<file path="src/rtl/camera_line_buffer_pkg.sv">
// Shared constants and width helpers for the camera line buffer.
// Widths derived here are used by both the position tracker and the buffer top.
package camera_line_buffer_pkg;

  localparam int PIX_DATA_W = 10;

  // Address width for a range of 'value' entries, never below one bit.
  function automatic int clog2(input int value);
    int width;
    width = 0;
    for (int i = 0; i < 31; i++) begin
      if ((32'sd1 <<< i) < value) begin
        width = i + 1;
      end else begin
        width = width;
      end
    end
    return (width < 1) ? 1 : width;
  endfunction

endpackage

</file>
<file path="src/rtl/camera_line_buffer_tracker.sv">
// Frame/line/column position tracker for a parallel sensor interface.
// Arms on the first idle frame strobe and emits registered, in-range pixels.
module cam_pos_tracker
  import camera_line_buffer_pkg::*;
#(
  parameter int LINES   = 3,
  parameter int COLUMNS = 2,
  parameter int DATA_W  = PIX_DATA_W,
  parameter int LW      = clog2(LINES),
  parameter int CW      = clog2(COLUMNS)
) (
  input  logic              clk,
  input  logic              rst_n,
  input  logic              frame_valid,
  input  logic              line_valid,
  input  logic [DATA_W-1:0] data_in,
  output logic              pixel_valid,
  output logic [DATA_W-1:0] pixel_data,
  output logic [LW-1:0]     current_line,
  output logic [CW-1:0]     current_column
);

  // Counters are one value wider than the index range so they can park at LINES/COLUMNS.
  localparam int LCW = clog2(LINES + 1);
  localparam int CCW = clog2(COLUMNS + 1);
  localparam logic [LCW-1:0] LINES_C   = LCW'(LINES);
  localparam logic [CCW-1:0] COLUMNS_C = CCW'(COLUMNS);

  logic              armed_r;
  logic              lv_prev_r;
  logic [LCW-1:0]    line_cnt_r;
  logic [CCW-1:0]    col_cnt_r;
  logic              pixel_valid_r;
  logic [DATA_W-1:0] pixel_data_r;
  logic [LW-1:0]     cur_line_r;
  logic [CW-1:0]     cur_col_r;

  // Arming, line-strobe edge detection, saturating counters and pixel output registers.
  always_ff @(posedge clk or negedge rst_n) begin
    if (!rst_n) begin
      armed_r       <= 1'b0;
      lv_prev_r     <= 1'b0;
      line_cnt_r    <= '0;
      col_cnt_r     <= '0;
      pixel_valid_r <= 1'b0;
      pixel_data_r  <= '0;
      cur_line_r    <= '0;
      cur_col_r     <= '0;
    end else begin
      lv_prev_r     <= line_valid;
      pixel_valid_r <= 1'b0;
      if (!frame_valid) begin
        armed_r    <= 1'b1;
        line_cnt_r <= '0;
        col_cnt_r  <= '0;
      end else if (armed_r) begin
        if (line_valid) begin
          if ((line_cnt_r < LINES_C) && (col_cnt_r < COLUMNS_C)) begin
            pixel_valid_r <= 1'b1;
            pixel_data_r  <= data_in;
            cur_line_r    <= line_cnt_r[LW-1:0];
            cur_col_r     <= col_cnt_r[CW-1:0];
          end
          if (col_cnt_r < COLUMNS_C) begin
            col_cnt_r <= col_cnt_r + CCW'(1);
          end
        end else if (lv_prev_r) begin
          if (line_cnt_r < LINES_C) begin
            line_cnt_r <= line_cnt_r + LCW'(1);
          end
          col_cnt_r <= '0;
        end
      end
    end
  end

  assign pixel_valid    = pixel_valid_r;
  assign pixel_data     = pixel_data_r;
  assign current_line   = cur_line_r;
  assign current_column = cur_col_r;

endmodule

</file>
<file path="src/rtl/camera_line_buffer.sv">
// Single-line capture buffer behind the sensor position tracker.
// Holds the selected line stable until the consumer acknowledges it.
module camera_line_buffer
  import camera_line_buffer_pkg::*;
#(
  parameter int LINES   = 3,
  parameter int COLUMNS = 2,
  parameter int DATA_W  = PIX_DATA_W,
  parameter int LW      = clog2(LINES),
  parameter int CW      = clog2(COLUMNS)
) (
  input  logic              CLK,
  input  logic              RESET_N,
  input  logic              FRAME_VALID,
  input  logic              LINE_VALID,
  input  logic [DATA_W-1:0] DATA_IN,
  input  logic [LW-1:0]     INTERESTING_LINE,
  input  logic [CW-1:0]     READ_ADDRESS,
  input  logic              RESET_READY_FLAG,
  output logic              WHOLE_LINE_READY_FLAG,
  output logic [DATA_W-1:0] DATA_OUT,
  output logic              PIXEL_VALID,
  output logic [LW-1:0]     CURRENT_LINE,
  output logic [CW-1:0]     CURRENT_COLUMN
);

  localparam logic [CW:0]   COLS_C     = (CW + 1)'(COLUMNS);
  localparam logic [CW-1:0] LAST_COL_C = CW'(COLUMNS - 1);

  logic              cam_valid_s;
  logic [DATA_W-1:0] cam_data_s;
  logic [LW-1:0]     cam_line_s;
  logic [CW-1:0]     cam_col_s;
  logic              we_s;
  logic              set_s;
  logic [DATA_W-1:0] rd_data_s;
  logic              flag_r;
  logic [DATA_W-1:0] data_out_r;
  logic [DATA_W-1:0] mem_r [COLUMNS];

  cam_pos_tracker #(
    .LINES   (LINES),
    .COLUMNS (COLUMNS),
    .DATA_W  (DATA_W),
    .LW      (LW),
    .CW      (CW)
  ) u_tracker (
    .clk            (CLK),
    .rst_n          (RESET_N),
    .frame_valid    (FRAME_VALID),
    .line_valid     (LINE_VALID),
    .data_in        (DATA_IN),
    .pixel_valid    (cam_valid_s),
    .pixel_data     (cam_data_s),
    .current_line   (cam_line_s),
    .current_column (cam_col_s)
  );

  // Write enable, flag set condition and range-guarded read mux.
  always_comb begin
    we_s      = cam_valid_s && (cam_line_s == INTERESTING_LINE) && !flag_r;
    set_s     = we_s && (cam_col_s == LAST_COL_C);
    rd_data_s = '0;
    if ({1'b0, READ_ADDRESS} < COLS_C) begin
      rd_data_s = mem_r[READ_ADDRESS];
    end else begin
      rd_data_s = '0;
    end
  end

  // Line RAM write port; contents deliberately not reset.
  always_ff @(posedge CLK) begin
    if (we_s) begin
      mem_r[cam_col_s] <= cam_data_s;
    end
  end

  // Ready flag (acknowledge beats set) and registered read data.
  always_ff @(posedge CLK or negedge RESET_N) begin
    if (!RESET_N) begin
      flag_r     <= 1'b0;
      data_out_r <= '0;
    end else begin
      data_out_r <= rd_data_s;
      if (RESET_READY_FLAG) begin
        flag_r <= 1'b0;
      end else if (set_s) begin
        flag_r <= 1'b1;
      end
    end
  end

  assign WHOLE_LINE_READY_FLAG = flag_r;
  assign DATA_OUT              = data_out_r;
  assign PIXEL_VALID           = cam_valid_s;
  assign CURRENT_LINE          = cam_line_s;
  assign CURRENT_COLUMN        = cam_col_s;

endmodule

</file>
<file path="config.mk">
export PLATFORM = asap7
export DESIGN_NAME = camera_line_buffer
export DESIGN_NICKNAME = d
export VERILOG_FILES = /design/src/rtl/camera_line_buffer_pkg.sv /design/src/rtl/camera_line_buffer_tracker.sv /design/src/rtl/camera_line_buffer.sv
export SDC_FILE = /design/constraint.sdc
export NUM_CORES = 1
export LEC_CHECK = 0
export ABC_CLOCK_PERIOD_IN_PS = 473
export BUFFER_PORTS_ARGS = -buffer_cell BUFx2_ASAP7_75t_R
export CAP_MARGIN = 30
export CORE_MARGIN = 1
export CORE_UTILIZATION = 59
export CORNER = TC
export CTS_CLUSTER_SIZE = 12
export DETAILED_ROUTE_END_ITERATION = 12
export PLACE_DENSITY = 0.83
export SYNTH_ARGS = -nofsm -noshare
export SYNTH_HDL_FRONTEND = slang
export SYNTH_SLANG_ARGS = --single-unit
</file>
<file path="constraint.sdc">
# times in ps, capacitances in fF
create_clock -name CLK -period 473 [get_ports CLK]
set_input_delay 47.3 -clock CLK [delete_from_list [all_inputs] [get_ports CLK]]
set_output_delay 47.3 -clock CLK [all_outputs]
set_load 0.5 [all_outputs]
</file>
<file path="asap7_excerpts/config.mk">
# Some lines of asap7/config.mk
# The design's config.mk overrides what is set with ?=.
export DONT_USE_CELLS          = *x1p*_ASAP7* *xp*_ASAP7*
export DONT_USE_CELLS          += SDF* ICG*
export IO_PLACER_H             ?= M4
export IO_PLACER_V             ?= M5
export MIN_ROUTING_LAYER       ?= M2
export MIN_CLK_ROUTING_LAYER   ?= M4
export MAX_ROUTING_LAYER       ?= M7
</file>
<file path="asap7_excerpts/tech.lef">
# Some lines of asap7/lef/asap7_tech_1x_201209.lef
LAYER M1
  TYPE ROUTING ;
  DIRECTION VERTICAL ;
  PITCH 0.036 ;
  WIDTH 0.018 ;
END M1
LAYER M2
  TYPE ROUTING ;
  DIRECTION HORIZONTAL ;
  WIDTH 0.018 ;
  PITCH 0.045 0.036 ;
END M2
LAYER M3
  TYPE ROUTING ;
  DIRECTION VERTICAL ;
  PITCH 0.036 ;
  WIDTH 0.018 ;
END M3
LAYER M4
  TYPE ROUTING ;
  DIRECTION HORIZONTAL ;
  PITCH 0.048 ;
  WIDTH 0.024 ;
END M4
LAYER M5
  TYPE ROUTING ;
  DIRECTION VERTICAL ;
  PITCH 0.048 ;
  WIDTH 0.024 ;
END M5
LAYER M6
  TYPE ROUTING ;
  DIRECTION HORIZONTAL ;
  PITCH 0.064 ;
  WIDTH 0.032 ;
END M6
LAYER M7
  TYPE ROUTING ;
  DIRECTION VERTICAL ;
  PITCH 0.064 ;
  WIDTH 0.032 ;
  TYPE ROUTING ;
  DIRECTION VERTICAL ;
END M7
# Some lines of asap7/lef/asap7sc7p5t_28_R_1x_220121a.lef
SITE asap7sc7p5t
  CLASS CORE ;
  SIZE 0.054 BY 0.270 ;
END asap7sc7p5t
</file>
<file path="asap7_excerpts/setRC.tcl">
# Some lines of asap7/setRC.tcl
# Resistance in kohm and capacitance in fF, per um of wire. Final timing uses extracted values instead.
set_layer_rc -layer M2 -resistance 4.62311E-02 -capacitance 1.84542E-01
set_layer_rc -layer M3 -resistance 3.63251E-02 -capacitance 1.53955E-01
set_layer_rc -layer M4 -resistance 2.03083E-02 -capacitance 1.89434E-01
set_layer_rc -layer M5 -resistance 1.93005E-02 -capacitance 1.71593E-01
set_layer_rc -layer M6 -resistance 1.18619E-02 -capacitance 1.76146E-01
set_layer_rc -layer M7 -resistance 1.25311E-02 -capacitance 1.47030E-01
set_wire_rc -signal -resistance 3.23151E-02 -capacitance 1.73323E-01
set_wire_rc -clock -resistance 5.13971E-02 -capacitance 1.44549E-01
</file>
<file path="asap7_excerpts/cells.lib">
/* Parts of the Liberty data used for synthesis and timing (excerpt, values as in the source).
   Cells: for some kinds of gate, the type with the most instances after synthesis of the first run.
   Some cells of the worst setup path after layout of the first run are included. Delay tables are
   given for some arcs of that path. Units and nominal conditions, the same in each file, are given
   once. Other cells, attributes and tables are omitted. */
/* asap7/lib/NLDM/asap7sc7p5t_INVBUF_RVT_TT_nldm_220122.lib.gz */
library (asap7sc7p5t_INVBUF_RVT_TT_nldm_211120) {
  delay_model : table_lookup;
  capacitive_load_unit (1,ff);
  leakage_power_unit : "1pW";
  time_unit : "1ps";
  voltage_unit : "1V";
  nom_temperature : 25;
  nom_voltage : 0.7;
  operating_conditions (PVT_0P7V_25C) {
    process : 1;
    temperature : 25;
    voltage : 0.7;
  }
  lu_table_template (delay_template_7x7_x1) {
    variable_1 : input_net_transition;
    variable_2 : total_output_net_capacitance;
  }
  cell (INVx2_ASAP7_75t_R) {
    area : 0.05832;
    pin (Y) {
      direction : output;
      function : "!A";
      timing () {
        related_pin : "A";
        timing_sense : negative_unate;
        timing_type : combinational;
        cell_rise (delay_template_7x7_x1) {
          index_1 ("5, 10, 20, 40, 80, 160, 320");
          index_2 ("1.44, 2.88, 5.76, 11.52, 23.04, 46.08, 92.16");
          values ( \
            "6.49347, 9.41474, 15.2047, 26.5584, 49.3146, 94.8683, 185.85", \
            "8.27935, 11.1874, 16.9408, 28.3718, 51.0889, 96.5722, 187.521", \
            "11.0707, 14.8192, 20.7805, 32.1129, 54.7735, 100.292, 191.147", \
            "14.8689, 20.0835, 27.8112, 39.6002, 62.1793, 107.58, 198.812", \
            "20.0249, 27.2426, 38.1003, 53.869, 77.4781, 122.866, 213.88", \
            "27.0267, 36.9854, 52.263, 74.0819, 105.708, 153.744, 243.782", \
            "36.7686, 50.5268, 71.2707, 101.886, 145.512, 209.626, 305.512" \
          );
        }
      }
    }
    pin (A) {
      direction : input;
      capacitance : 1.19281;
      rise_capacitance : 1.19281;
      fall_capacitance : 1.19161;
    }
  }
}
/* asap7/lib/NLDM/asap7sc7p5t_OA_RVT_TT_nldm_211120.lib.gz */
library (asap7sc7p5t_OA_RVT_TT_nldm_211120) {
  lu_table_template (delay_template_7x7_x1) {
    variable_1 : input_net_transition;
    variable_2 : total_output_net_capacitance;
  }
  cell (OA21x2_ASAP7_75t_R) {
    area : 0.10206;
    leakage_power () {
      value : 177.822;
    }
    pin (Y) {
      direction : output;
      function : "(A1 * B) + (A2 * B)";
      timing () {
        related_pin : "A2";
        timing_sense : positive_unate;
        timing_type : combinational;
        cell_rise (delay_template_7x7_x1) {
          index_1 ("5, 10, 20, 40, 80, 160, 320");
          index_2 ("1.44, 2.88, 5.76, 11.52, 23.04, 46.08, 92.16");
          values ( \
            "20.4887, 24.1613, 30.5242, 42.2934, 65.2524, 110.895, 202.052", \
            "21.9589, 25.6327, 31.9927, 43.7654, 66.7226, 112.372, 203.535", \
            "25.0815, 28.7889, 35.1427, 46.9353, 69.8954, 115.543, 206.698", \
            "30.4579, 34.2161, 40.6171, 52.3912, 75.3931, 120.895, 212.078", \
            "37.5219, 41.3087, 47.7612, 59.6693, 82.7728, 128.479, 219.645", \
            "46.9983, 50.9958, 57.5729, 69.4294, 92.5003, 138.457, 229.699", \
            "59.203, 63.6629, 70.8794, 82.654, 105.725, 151.373, 243.092" \
          );
        }
      }
    }
    pin (A1) {
      direction : input;
      capacitance : 0.554684;
      rise_capacitance : 0.547145;
      fall_capacitance : 0.554684;
    }
    pin (A2) {
      direction : input;
      capacitance : 0.584891;
      rise_capacitance : 0.583924;
      fall_capacitance : 0.584891;
    }
    pin (B) {
      direction : input;
      capacitance : 0.572654;
      rise_capacitance : 0.572654;
      fall_capacitance : 0.565111;
    }
  }
}
/* asap7/lib/NLDM/asap7sc7p5t_SEQ_RVT_TT_nldm_220123.lib */
library (asap7sc7p5t_SEQ_RVT_TT_nldm_220123) {
  cell (DFFASRHQNx1_ASAP7_75t_R) {
    area : 0.37908;
    leakage_power () {
      value : 288.555;
    }
    pin (QN) {
      direction : output;
      function : "IQN";
    }
    pin (CLK) {
      direction : input;
      capacitance : 0.462899;
      rise_capacitance : 0.462899;
      fall_capacitance : 0.461096;
    }
    pin (D) {
      direction : input;
      capacitance : 0.561679;
      rise_capacitance : 0.561679;
      fall_capacitance : 0.558755;
    }
    pin (RESETN) {
      direction : input;
      capacitance : 0.73979;
      rise_capacitance : 0.73979;
      fall_capacitance : 0.737324;
    }
    pin (SETN) {
      direction : input;
      capacitance : 1.07945;
      rise_capacitance : 1.07724;
      fall_capacitance : 1.07945;
    }
    ff (IQN,IQNN) {
      clear : "!SETN";
      clocked_on : "CLK";
      next_state : "!D";
      preset : "!RESETN";
    }
  }
}
/* asap7/lib/NLDM/asap7sc7p5t_SIMPLE_RVT_TT_nldm_211120.lib.gz */
library (asap7sc7p5t_SIMPLE_RVT_TT_nldm_211120) {
  lu_table_template (delay_template_7x7_x1) {
    variable_1 : input_net_transition;
    variable_2 : total_output_net_capacitance;
  }
  cell (NAND2x1_ASAP7_75t_R) {
    area : 0.08748;
    leakage_power () {
      value : 91.2355;
    }
    pin (Y) {
      direction : output;
      function : "(!A) + (!B)";
    }
    pin (A) {
      direction : input;
      capacitance : 0.990183;
      rise_capacitance : 0.990183;
      fall_capacitance : 0.953971;
    }
    pin (B) {
      direction : input;
      capacitance : 0.990331;
      rise_capacitance : 0.988843;
      fall_capacitance : 0.990331;
    }
  }
  cell (NOR2x1_ASAP7_75t_R) {
    area : 0.08748;
    pin (Y) {
      direction : output;
      function : "(!A * !B)";
      timing () {
        related_pin : "B";
        timing_sense : negative_unate;
        timing_type : combinational;
        cell_fall (delay_template_7x7_x1) {
          index_1 ("5, 10, 20, 40, 80, 160, 320");
          index_2 ("0.72, 1.44, 2.88, 5.76, 11.52, 23.04, 46.08");
          values ( \
            "7.43746, 9.9339, 14.7059, 24.0768, 42.7838, 80.1094, 154.764", \
            "9.06089, 11.5417, 16.4448, 25.7787, 44.5342, 81.8424, 156.466", \
            "11.6821, 14.8341, 19.867, 29.299, 48.0189, 85.2409, 159.968", \
            "15.2783, 19.5744, 26.2043, 36.3938, 55.0684, 92.5107, 166.811", \
            "20.1884, 25.9605, 35.1044, 48.7026, 69.7167, 107.044, 181.205", \
            "26.9752, 34.8514, 47.2917, 66.0905, 94.0984, 135.964, 210.14", \
            "36.3657, 47.0843, 63.6853, 89.4632, 127.108, 184.665, 268.804" \
          );
        }
      }
    }
    pin (A) {
      direction : input;
      capacitance : 1.00136;
      rise_capacitance : 0.963743;
      fall_capacitance : 1.00136;
    }
    pin (B) {
      direction : input;
      capacitance : 1.01718;
      rise_capacitance : 1.01718;
      fall_capacitance : 1.01471;
    }
  }
}
</file>
======== The excerpt's cells in the synthesized netlist of the first run ========
cells by type
  library cell      count  area (µm²)
  OA21x2            34     3.470
  NAND2x1           33     2.887
  DFFASRHQNx1       31     11.751
  NOR2x1            3      0.262
  INVx2             1      0.058
  other types (21)  101    12.758
  total             203    31.187

======== Slew, load and delay along the final worst setup path of the first run ========
Extracted parasitics: loads include the wires, and delays are computed at the effective capacitance, not at the whole load.
launch
  path type ............................... register -> register
  launch clock arrival .................... 55.7 ps
arcs
  library cell  pins       edge in and out  wire delay to the input (ps)  slew at the input (ps)  load (fF)  arc delay (ps)
  DFFASRHQNx1   CLK to QN  rise to rise     0.0                           41.7                    5.07       86.6
  NOR2x1        B to Y     rise to fall     0.3                           59.7                    0.56       16.6
  OR5x1         E to Y     fall to fall     0.0                           16.8                    21.06      122.3
  INVx2         A to Y     fall to rise     1.5                           160.5                   3.28       39.0
  OA21x2        A2 to Y    rise to rise     0.1                           48.1                    0.80       30.2
end of the path
  arrival ................................. 352.5 ps
  data required time ...................... 518.0 ps
  setup slack ............................. 165.5 ps

==> results of run 1 <==
synthesized netlist by cell type, types with 2 or more instances:
cell | n | area [sq um]
DFFHQNx1 | 20 | 5.83
AOI21x1 | 13 | 1.52
XOR2x2 | 2 | 0.321
BUFx3 | 3 | 0.262
OR3x1 | 3 | 0.262
DFFASRHQNx1 | 31 | 11.8
OA21x2 | 34 | 3.47
AND2x2 | 12 | 1.05
NOR2x1 | 3 | 0.262
OR2x2 | 2 | 0.175
BUFx2 | 2 | 0.146
INVx1 | 30 | 1.31
NAND2x1 | 33 | 2.89
BUFx6f | 3 | 0.437
layout make-up:
type,instances,area (sq um)
fill,265,14.2
timing repair buffer,43,3.13
clock buffer,6,0.437
tie,31,1.36
inverter,31,1.37
tap,52,1.52
clock inverter,2,0.146
multi-input combinational,111,11.1
sequential,51,17.6
worst max-delay path, delay by kind of cell, from the launching register on:
family          cells  cell delay (ps)
flops               1               87
buf+inv             1               39
simple gates        2              139
compound gates      1               30
layer usage:
metal	global-route usage [%]	vias up	part of all wire, %
M2	13.4	986	39
M4	2.64	24	7.0
M6	0	0	0
M1	-	746	-
M3	12.1	70	48
M5	2.86	0	4.9
M7	0	-	0
power by group:
part	internal (mW)	switching, mW	total [mW]
combinational	0.0590	0.0402	0.0992
sequential	0.192	0.0253	0.217
clock	0.0147	0.0393	0.0540
total	0.266	0.105	0.370
through the flow:
step | total power [mW] | hold WS (ps) | utilization (%) | worst slack (ps)
2_1_floorplan | 0.297 | 26.1 | - | 240
3_3_place_gp | 0.319 | 53.5 | 69.4 | 169
3_5_place_dp | 0.321 | 54.7 | 69.4 | 167
4_1_cts | 0.371 | 1.04 | 71.0 | 166
5_1_grt | 0.383 | 0.0519 | 72.1 | 156
6_report | 0.370 | 3.15 | 72.1 | 165
flip-flops by register name, summed over array words and instances (netlist names):
name                      flops
DATA_OUT                     10
WHOLE_LINE_READY_FLAG         1
mem_r                        20
u_tracker.armed_r             1
u_tracker.col_cnt_r           2
u_tracker.current_column      1
u_tracker.current_line        2
u_tracker.line_cnt_r          2
u_tracker.lv_prev_r           1
u_tracker.pixel_data         10
u_tracker.pixel_valid         1
logic make-up after synthesis:
logic type	after synthesis	share of synthesized area, %
AO/OA/AOI/OAI	50	17.0
other	1	0.140
buffers and inverters	40	7.95
AND/OR/NAND/NOR	59	17.5
flip-flops	51	56.4
XOR/XNOR	2	1.03
worst min-delay path by stage:
stage	from	to	cells after the start
finish	RESET_N	DATA_OUT[6]	1
global route	DATA_IN[7]	u_tracker.pixel_data[7]	2
CTS	RESET_READY_FLAG	WHOLE_LINE_READY_FLAG	3
detailed placement	mem_r[1][5]	mem_r[1][5]	1
global placement	mem_r[1][5]	mem_r[1][5]	1
floorplan	RESET_N	DATA_OUT[0]	0
what timing repair did:
item | in CTS | in global routing
resized for setup | 0 | 0
hold buffers | 3 | 8
setup buffers | 0 | 0
endpoints found under the hold margin | 3 | 8
setup endpoints to repair | 0 | 0
==> impl_metrics.csv, run 1 <==
group,metric,value,unit
clock_network,cts.sinks,51,
finish,nets,292,
sta,finalSetupViolations,0,
clock_network,clock_latency,57,ps
clock_network,cts-buffers-inserted,5,
sta,tightest_slew,198,ps
worst_setup_path,end_kind,"flip-flop",
die,die_x,9.27,um
die,die_area,85.9,sq um
logic_synthesis,yosysWarnings,1,
logic_synthesis,yosysUniqueCellTypes,26,
die,core_area,50.8,sq um
grt,overflow,0,
die,rows,26,
routing,m2_length,167,um
finish,synthToLayoutAreaGrowth,17.4,%
finish,most-common-layout-cells,"BUFx2, OA21x2, NAND2x1",
worst_setup_path,cp_cell_sequence,"NOR2x1 -> OR5x1 -> INVx2 -> OA21x2",
routing,first_pass_iters,2,
sta,fmax,3.25,GHz
placed_design,dp_hpwl,313,um
worst_setup_path,crit_fanout,24,
routing,vias,1826,
worst_setup_path,required,518,ps
job,cap_viol_max_count,0,
grt,track_usage,6.28,%
worst_setup_path,max_stage_delay,122,ps
sta,relSlewSlack,38.2,%
worst_setup_path,crit_type,"flip-flop to flip-flop",
worst_setup_path,r2r_end,"u_tracker.current_column",
clock_network,clock_path_buffers,2,
logic_synthesis,synthArstFlopShare,60.8,%
worst_setup_path,cp-start-kind,"flip-flop",
worst_setup_path,reg2reg_depth,4,
finish,final_cell_area,36.6,sq um
logic_synthesis,synth_area_per_cell,0.154,sq um
finish,drive_gt1_share,37.8,%
placed_design,dpl_cell_area,35.2,sq um
die,pin_count,33,
routing,wl_per_cell,1.30,um
worst_setup_path,reg2reg_from,"u_tracker.line_cnt_r[0]",
sta,period_needed,308,ps
placed_design,gp_routability_congestion,0.519,
clock_network,cts-root-buf,"BUFx2",
routing,drt_iter0_drc,31,
logic_synthesis,ys_seq_area_share,56.4,%
finish,instances_no_fill,327,
pwr,power.density_cell_area,10100,mW/mm^2
routing,viasPerCell,5.58,
sta,drv_slew,0,
placed_design,port_buffers,32,
sta,setup_tns,0,ps
min_path,hold_path_class,"primary input to async pin",
clock_network,clkTransAtPathRegs,46,ps
routing,drcViolationCount,0,
logic_synthesis,synthCells,203,
clock_network,cts_tree,"done",
finish,n_antenna_cell,0,
worst_setup_path,cp.arrival,353,ps
worst_setup_path,rrSetupSlack,165,ps
clock_network,cts_max_level,2,
pwr,ir_drop,2.44,mV
pwr,p_leak,25.4,nW
sta,period_share,65.0,%
routing,finalWirelength,426,um
grt,grt_pass1_wl,711,um
grt,first_global_vias,1732,
sta,skew,6.24,ps
logic_synthesis,dominantRegCellSynth,"DFFASRHQNx1",
die,start_util,61.4,%
routing,wl_m3,206,um
logic_synthesis,synth_seq_cells,51,
die,die_h,9.27,um
sta,rsz0062_at_grt,"false",
sta,finalHoldViolCount,0,
grt,grt_max_degree,32,
worst_setup_path,setup.worst_path.end,"u_tracker.current_column",
worst_setup_path,cpMaxStageDelayCell,"OR5x1",
worst_setup_path,cp-startpoint,"u_tracker.line_cnt_r[0]",
routing,wl_m4,30,um
logic_synthesis,synthesis.area,31.2,sq um
placed_design,post-place-cells,308,
routing,drtAntennaViolNets,0,
run_status,outcome,"completed",
finish,layout_commonest_cell,"BUFx2",
(Power assumes the default switching activity.)
==> run 2: changes to the inputs <==
Settings changed: ABC_CLOCK_PERIOD_IN_PS 473 to 290, CORE_UTILIZATION 59 to 57, PLACE_DENSITY 0.83 to 0.8.
Clock period 473 ps to 290 ps, I/O delays scaled along.
==> impl_metrics.csv, run 2 (same netlist as run 1, synthesis figures left out) <==
group,metric,value,unit
run_status,outcome,"completed",
finish,synthToLayoutAreaGrowth,23.8,%
sta,relSlewSlack,57.8,%
clock_network,clkTransAtPathRegs,42,ps
grt,grt.m2_usage,13.2,%
clock_network,cts-root-buf,"BUFx2",
routing,first_pass_iters,2,
die,die_x,9.40,um
worst_setup_path,crit_type,"flip-flop to flip-flop",
sta,drv_slew,0,
finish,most-common-layout-cells,"BUFx2, OA21x2, NAND2x1",
placed_design,port_buffers,32,
routing,drt_iter0_drc,9,
grt,globalRoutem4Util,2.89,%
min_path,holdPathEnd,"u_tracker.line_cnt_r[0]",
grt,first_global_vias,1786,
worst_setup_path,cp-start-kind,"flip-flop",
sta,finalHoldViolCount,0,
die,die_h,9.40,um
finish,nets,311,
routing,drcViolationCount,0,
finish,layout_commonest_cell,"BUFx2",
finish,final_cell_area,38.6,sq um
placed_design,post-place-cells,313,
worst_setup_path,rrSetupSlack,31,ps
grt,top_usage_layer,"M3",
worst_setup_path,reg2reg_from,"u_tracker.current_line[0]",
placed_design,dpl_cell_area,35.6,sq um
routing,wl_m4,37,um
die,start_util,58.3,%
min_path,worstHoldStart,"FRAME_VALID",
finish,instances_no_fill,348,
job,cap_viol_max_count,0,
placed_design,dp_hpwl,318,um
clock_network,cts_tree,"done",
sta,finalSetupViolations,0,
routing,wl_per_cell,1.26,um
grt,m3_usage,13.6,%
grt,track_usage,6.65,%
routing,viasPerCell,5.47,
sta,whs,2.41,ps
min_path,hold_path_class,"primary input to flip-flop",
worst_setup_path,crit_fanout,11,
worst_setup_path,reg2reg_depth,5,
worst_setup_path,end_kind,"flip-flop",
sta,tightest_slew,135,ps
sta,skew,6.17,ps
routing,drtAntennaViolNets,0,
grt,grt_pass1_wl,751,um
routing,wl_m3,219,um
clock_network,cts_max_level,2,
sta,rsz0062_at_grt,"false",
clock_network,clock_latency,58,ps
clock_network,cts.sinks,51,
sta,fmax,3.85,GHz
worst_setup_path,required,334,ps
clock_network,cts-buffers-inserted,5,
grt,grt_max_degree,32,
finish,largest_reg_flops,20,
finish,n_antenna_cell,0,
placed_design,post-place-ws,33.6,ps
pwr,power.density_cell_area,16900,mW/mm^2
min_path,hold_depth,3,
sta,setup_ws,30.5,ps
sta,setup_tns,0,ps
finish,drive_gt1_share,41.8,%
die,pin_count,33,
finish,regMostFlops,"mem_r",
routing,finalWirelength,439,um
pwr,p_leak,28.0,nW
die,core_area,53.5,sq um
sta,period_needed,259,ps
die,rows,27,
sta,period_share,89.5,%
worst_setup_path,r2r_end,"WHOLE_LINE_READY_FLAG",
routing,m2_length,163,um
routing,vias,1902,
placed_design,gp_routability_congestion,0.514,
die,die_area,88.3,sq um
worst_setup_path,cp.arrival,304,ps
grt,overflow,0,
clock_network,clock_path_buffers,2,
pwr,ir_drop,4.38,mV
run 2: final cells by class:
type	instances	area, sq um
tap	54	1.57
sequential	51	17.6
multi-input combinational	111	11.1
inverter	31	1.37
clock buffer	8	1.08
tie	31	1.36
timing repair buffer	62	4.56
fill	278	14.9
run 2: report_power, final:
group	internal (mW)	switching [mW]	total [mW]
Clock	0.0695	0.0643	0.134
Sequential	0.313	0.0411	0.354
Combinational	0.0992	0.0658	0.165
Total	0.482	0.171	0.653
run 2: repair_timing:
item / in CTS / in global routing
gates resized for setup: 0 / 0
hold buffers: 18 / 9
endpoints found under the hold margin: 48 / 12
setup buffers: 0 / 0
run 2: worst max-delay path by stage:
| stage | to | startpoint | slack, ps |
|---|---|---|---|
| after floorplan | u_tracker.pixel_data[0] | u_tracker.line_cnt_r[0] | 57 |
| after CTS | WHOLE_LINE_READY_FLAG | u_tracker.current_line[0] | 33 |
| after global routing | WHOLE_LINE_READY_FLAG | u_tracker.current_line[0] | 23 |
| after detailed placement | u_tracker.current_line[0] | u_tracker.line_cnt_r[0] | 34 |
| after global placement | u_tracker.current_line[0] | u_tracker.line_cnt_r[0] | 39 |
| final | WHOLE_LINE_READY_FLAG | u_tracker.current_line[0] | 31 |
run 2: per-layer routing:
metal	vias to the layer above	share of wire (%)
M7	-	0
M6	0	0
M1	784	-
M4	23	8.4
M3	84	50
M2	1011	37
M5	0	4.3
run 2: critical path, cell delays in order, from the launching register on:
cell         delay [ps]
DFFASRHQNx1          76
XOR2x2               45
AND4x1               36
NAND2x1              44
AOI21x1              22
BUFx2                22
run 2: metrics by stage:
step | utilization (%) | power [mW]
floorplan | - | 0.485
global placement | 66.4 | 0.521
detailed placement | 66.4 | 0.524
CTS | 70.9 | 0.654
global route | 72.1 | 0.674
finish | 72.1 | 0.653
==> run 3: changes to the inputs <==
Settings changed: CORE_UTILIZATION 57 to 59, CTS_BUF_LIST set to BUFx2_ASAP7_75t_R BUFx4_ASAP7_75t_R BUFx8_ASAP7_75t_R, PLACE_DENSITY 0.8 to 0.83.
==> impl_metrics.csv, run 3 (same netlist as run 1, synthesis figures left out) <==
group,metric,value,unit
run_status,outcome,"completed",
die,start_util,61.4,%
finish,synthToLayoutAreaGrowth,22.5,%
grt,overflow,0,
finish,n_antenna_cell,0,
clock_network,cts_tree,"done",
finish,drive_gt1_share,42.2,%
sta,finalSetupViolations,0,
clock_network,clock_path_buffers,2,
placed_design,post-place-cells,312,
sta,setup_tns,0,ps
die,core_area,50.8,sq um
worst_setup_path,cp-startpoint,"u_tracker.current_line[0]",
worst_setup_path,cp.arrival,298,ps
worst_setup_path,crit_fanout,20,
placed_design,dp_hpwl,312,um
routing,vias,1953,
finish,final_cell_area,38.2,sq um
finish,largest_reg_flops,20,
die,die_area,85.9,sq um
job,cap_viol_max_count,0,
finish,layout_commonest_cell,"BUFx2",
placed_design,gp_routability_congestion,0.532,
worst_setup_path,critPathBufInv,1,
sta,finalHoldViolCount,0,
pwr,p_sw_share,28.4,%
worst_setup_path,rrSetupSlack,40,ps
worst_setup_path,max_stage_delay,76,ps
worst_setup_path,required,337,ps
worst_setup_path,cp-start-kind,"flip-flop",
grt,first_global_vias,1742,
worst_setup_path,crit_family,"flip-flops",
routing,drt_iter0_drc,24,
clock_network,clock_latency,58,ps
worst_setup_path,end_kind,"flip-flop",
worst_setup_path,setup.worst_path.end,"mem_r[0][2]",
worst_setup_path,critical_path_depth,4,
die,pin_count,33,
finish,most-common-layout-cells,"BUFx2, OA21x2, NAND2x1",
routing,viasPerCell,5.61,
worst_setup_path,reg2reg_from,"u_tracker.current_line[0]",
pwr,power.density_cell_area,16000,mW/mm^2
finish,nFillCells,259,
worst_setup_path,reg2reg_depth,4,
routing,finalWirelength,455,um
clock_network,cts.sinks,51,
sta,period_needed,250,ps
routing,drcViolationCount,0,
pwr,intPower,436,uW
clock_network,clkTransAtPathRegs,44,ps
worst_setup_path,cpMaxStageDelayCell,"DFFASRHQNx1",
clock_network,cts-buffers-inserted,5,
worst_setup_path,cp_cell_sequence,"XOR2x2 -> AND5x1 -> BUFx3 -> OA21x2",
worst_setup_path,crit_type,"flip-flop to flip-flop",
routing,wl_per_cell,1.31,um
die,die_h,9.27,um
placed_design,dpl_cell_area,35.6,sq um
clock_network,cts_max_level,2,
finish,nets,313,
die,rows,26,
min_path,hold_path_class,"primary input to async pin",
pwr,power_frac_clock,14.5,%
sta,drv_slew,0,
worst_setup_path,r2r_end,"mem_r[0][2]",
routing,drtAntennaViolNets,0,
routing,first_pass_iters,2,
pwr,p_leak,27.2,nW
pwr,combPwrFrac,27.4,%
placed_design,port_buffers,32,
grt,grt_max_degree,32,
clock_network,cts-root-buf,"BUFx2",
clock_network,postCtsSetupRepairBufs,0,
sta,rsz0062_at_grt,"false",
pwr,ir_drop,3.41,mV
sta,fmax,3.99,GHz
grt,grt_pass1_wl,747,um
die,die_x,9.27,um
sta,tightest_slew,136,ps
sta,skew,5.86,ps
finish,instances_no_fill,348,
sta,period_share,86.4,%
finish,regMostFlops,"mem_r",
pwr,p_sw,173,uW
pwr,pwr-share-seq,58.2,%
grt,track_usage,6.70,%
sta,relSlewSlack,57.6,%
## run 3: power by group through the flow
stage               Sequential, mW  Combinational [mW]  Clock, mW
global route                 0.359               0.177     0.0946
floorplan                    0.360               0.125          0
CTS                          0.355               0.166     0.0892
detailed placement           0.364               0.161          0
finish                       0.355               0.167     0.0882
global placement             0.363               0.158          0
## run 3: through the flow
step,setup slack [ps],utilization [%],hold slack (ps),power (mW)
5_1_grt,35.6,75.2,0.0213,0.631
2_1_floorplan,57.0,-,7.84,0.485
3_5_place_dp,47.0,70.1,38.7,0.525
4_1_cts,43.9,73.8,0.241,0.610
6_report,39.5,75.2,1.38,0.610
3_3_place_gp,50.7,70.1,38.1,0.522
## run 3: timing repair
action	4_1_cts	5_1_grt
hold buffers	18	10
resized for setup	0	0
endpoints found under the hold margin	48	10
## run 3: metal layers
layer	global-route usage (%)	wire, um	share of wire, %	vias up
M1	-	-	-	788
M2	14.6	177	39	1057
M3	12.9	228	50	86
M4	2.46	27	5.9	22
M5	3.01	22	4.8	0
M6	0	0	0	0
M7	0	0	0	-
## run 3: worst min-delay path by stage
stage | endpoint | slack (ps)
after floorplan | DATA_OUT[0] | 8
after global placement | u_tracker.lv_prev_r | 38
after detailed placement | u_tracker.lv_prev_r | 39
after CTS | WHOLE_LINE_READY_FLAG | 0.2
after global routing | WHOLE_LINE_READY_FLAG | 0.02
final | DATA_OUT[6] | 1
## run 3: final cells by class
type                            instances  area [sq um]  share of cell area (%)
Tap cell                               52          1.52                    3.97
Tie cell                               31          1.36                    3.55
Timing Repair Buffer                   64          4.72                    12.4
Multi-Input combinational cell        111          11.1                    29.0
Clock buffer                            6         0.437                    1.14
Sequential cell                        51          17.6                    46.0
Inverter                               31          1.37                    3.59
Clock inverter                          2         0.146                   0.382
## run 3: worst reg2reg max path, stage by stage, from the launching register on
cell,delay [ps]
DFFASRHQNx1,76
XOR2x2,45
AND5x1,42
BUFx3,40
OA21x2,38
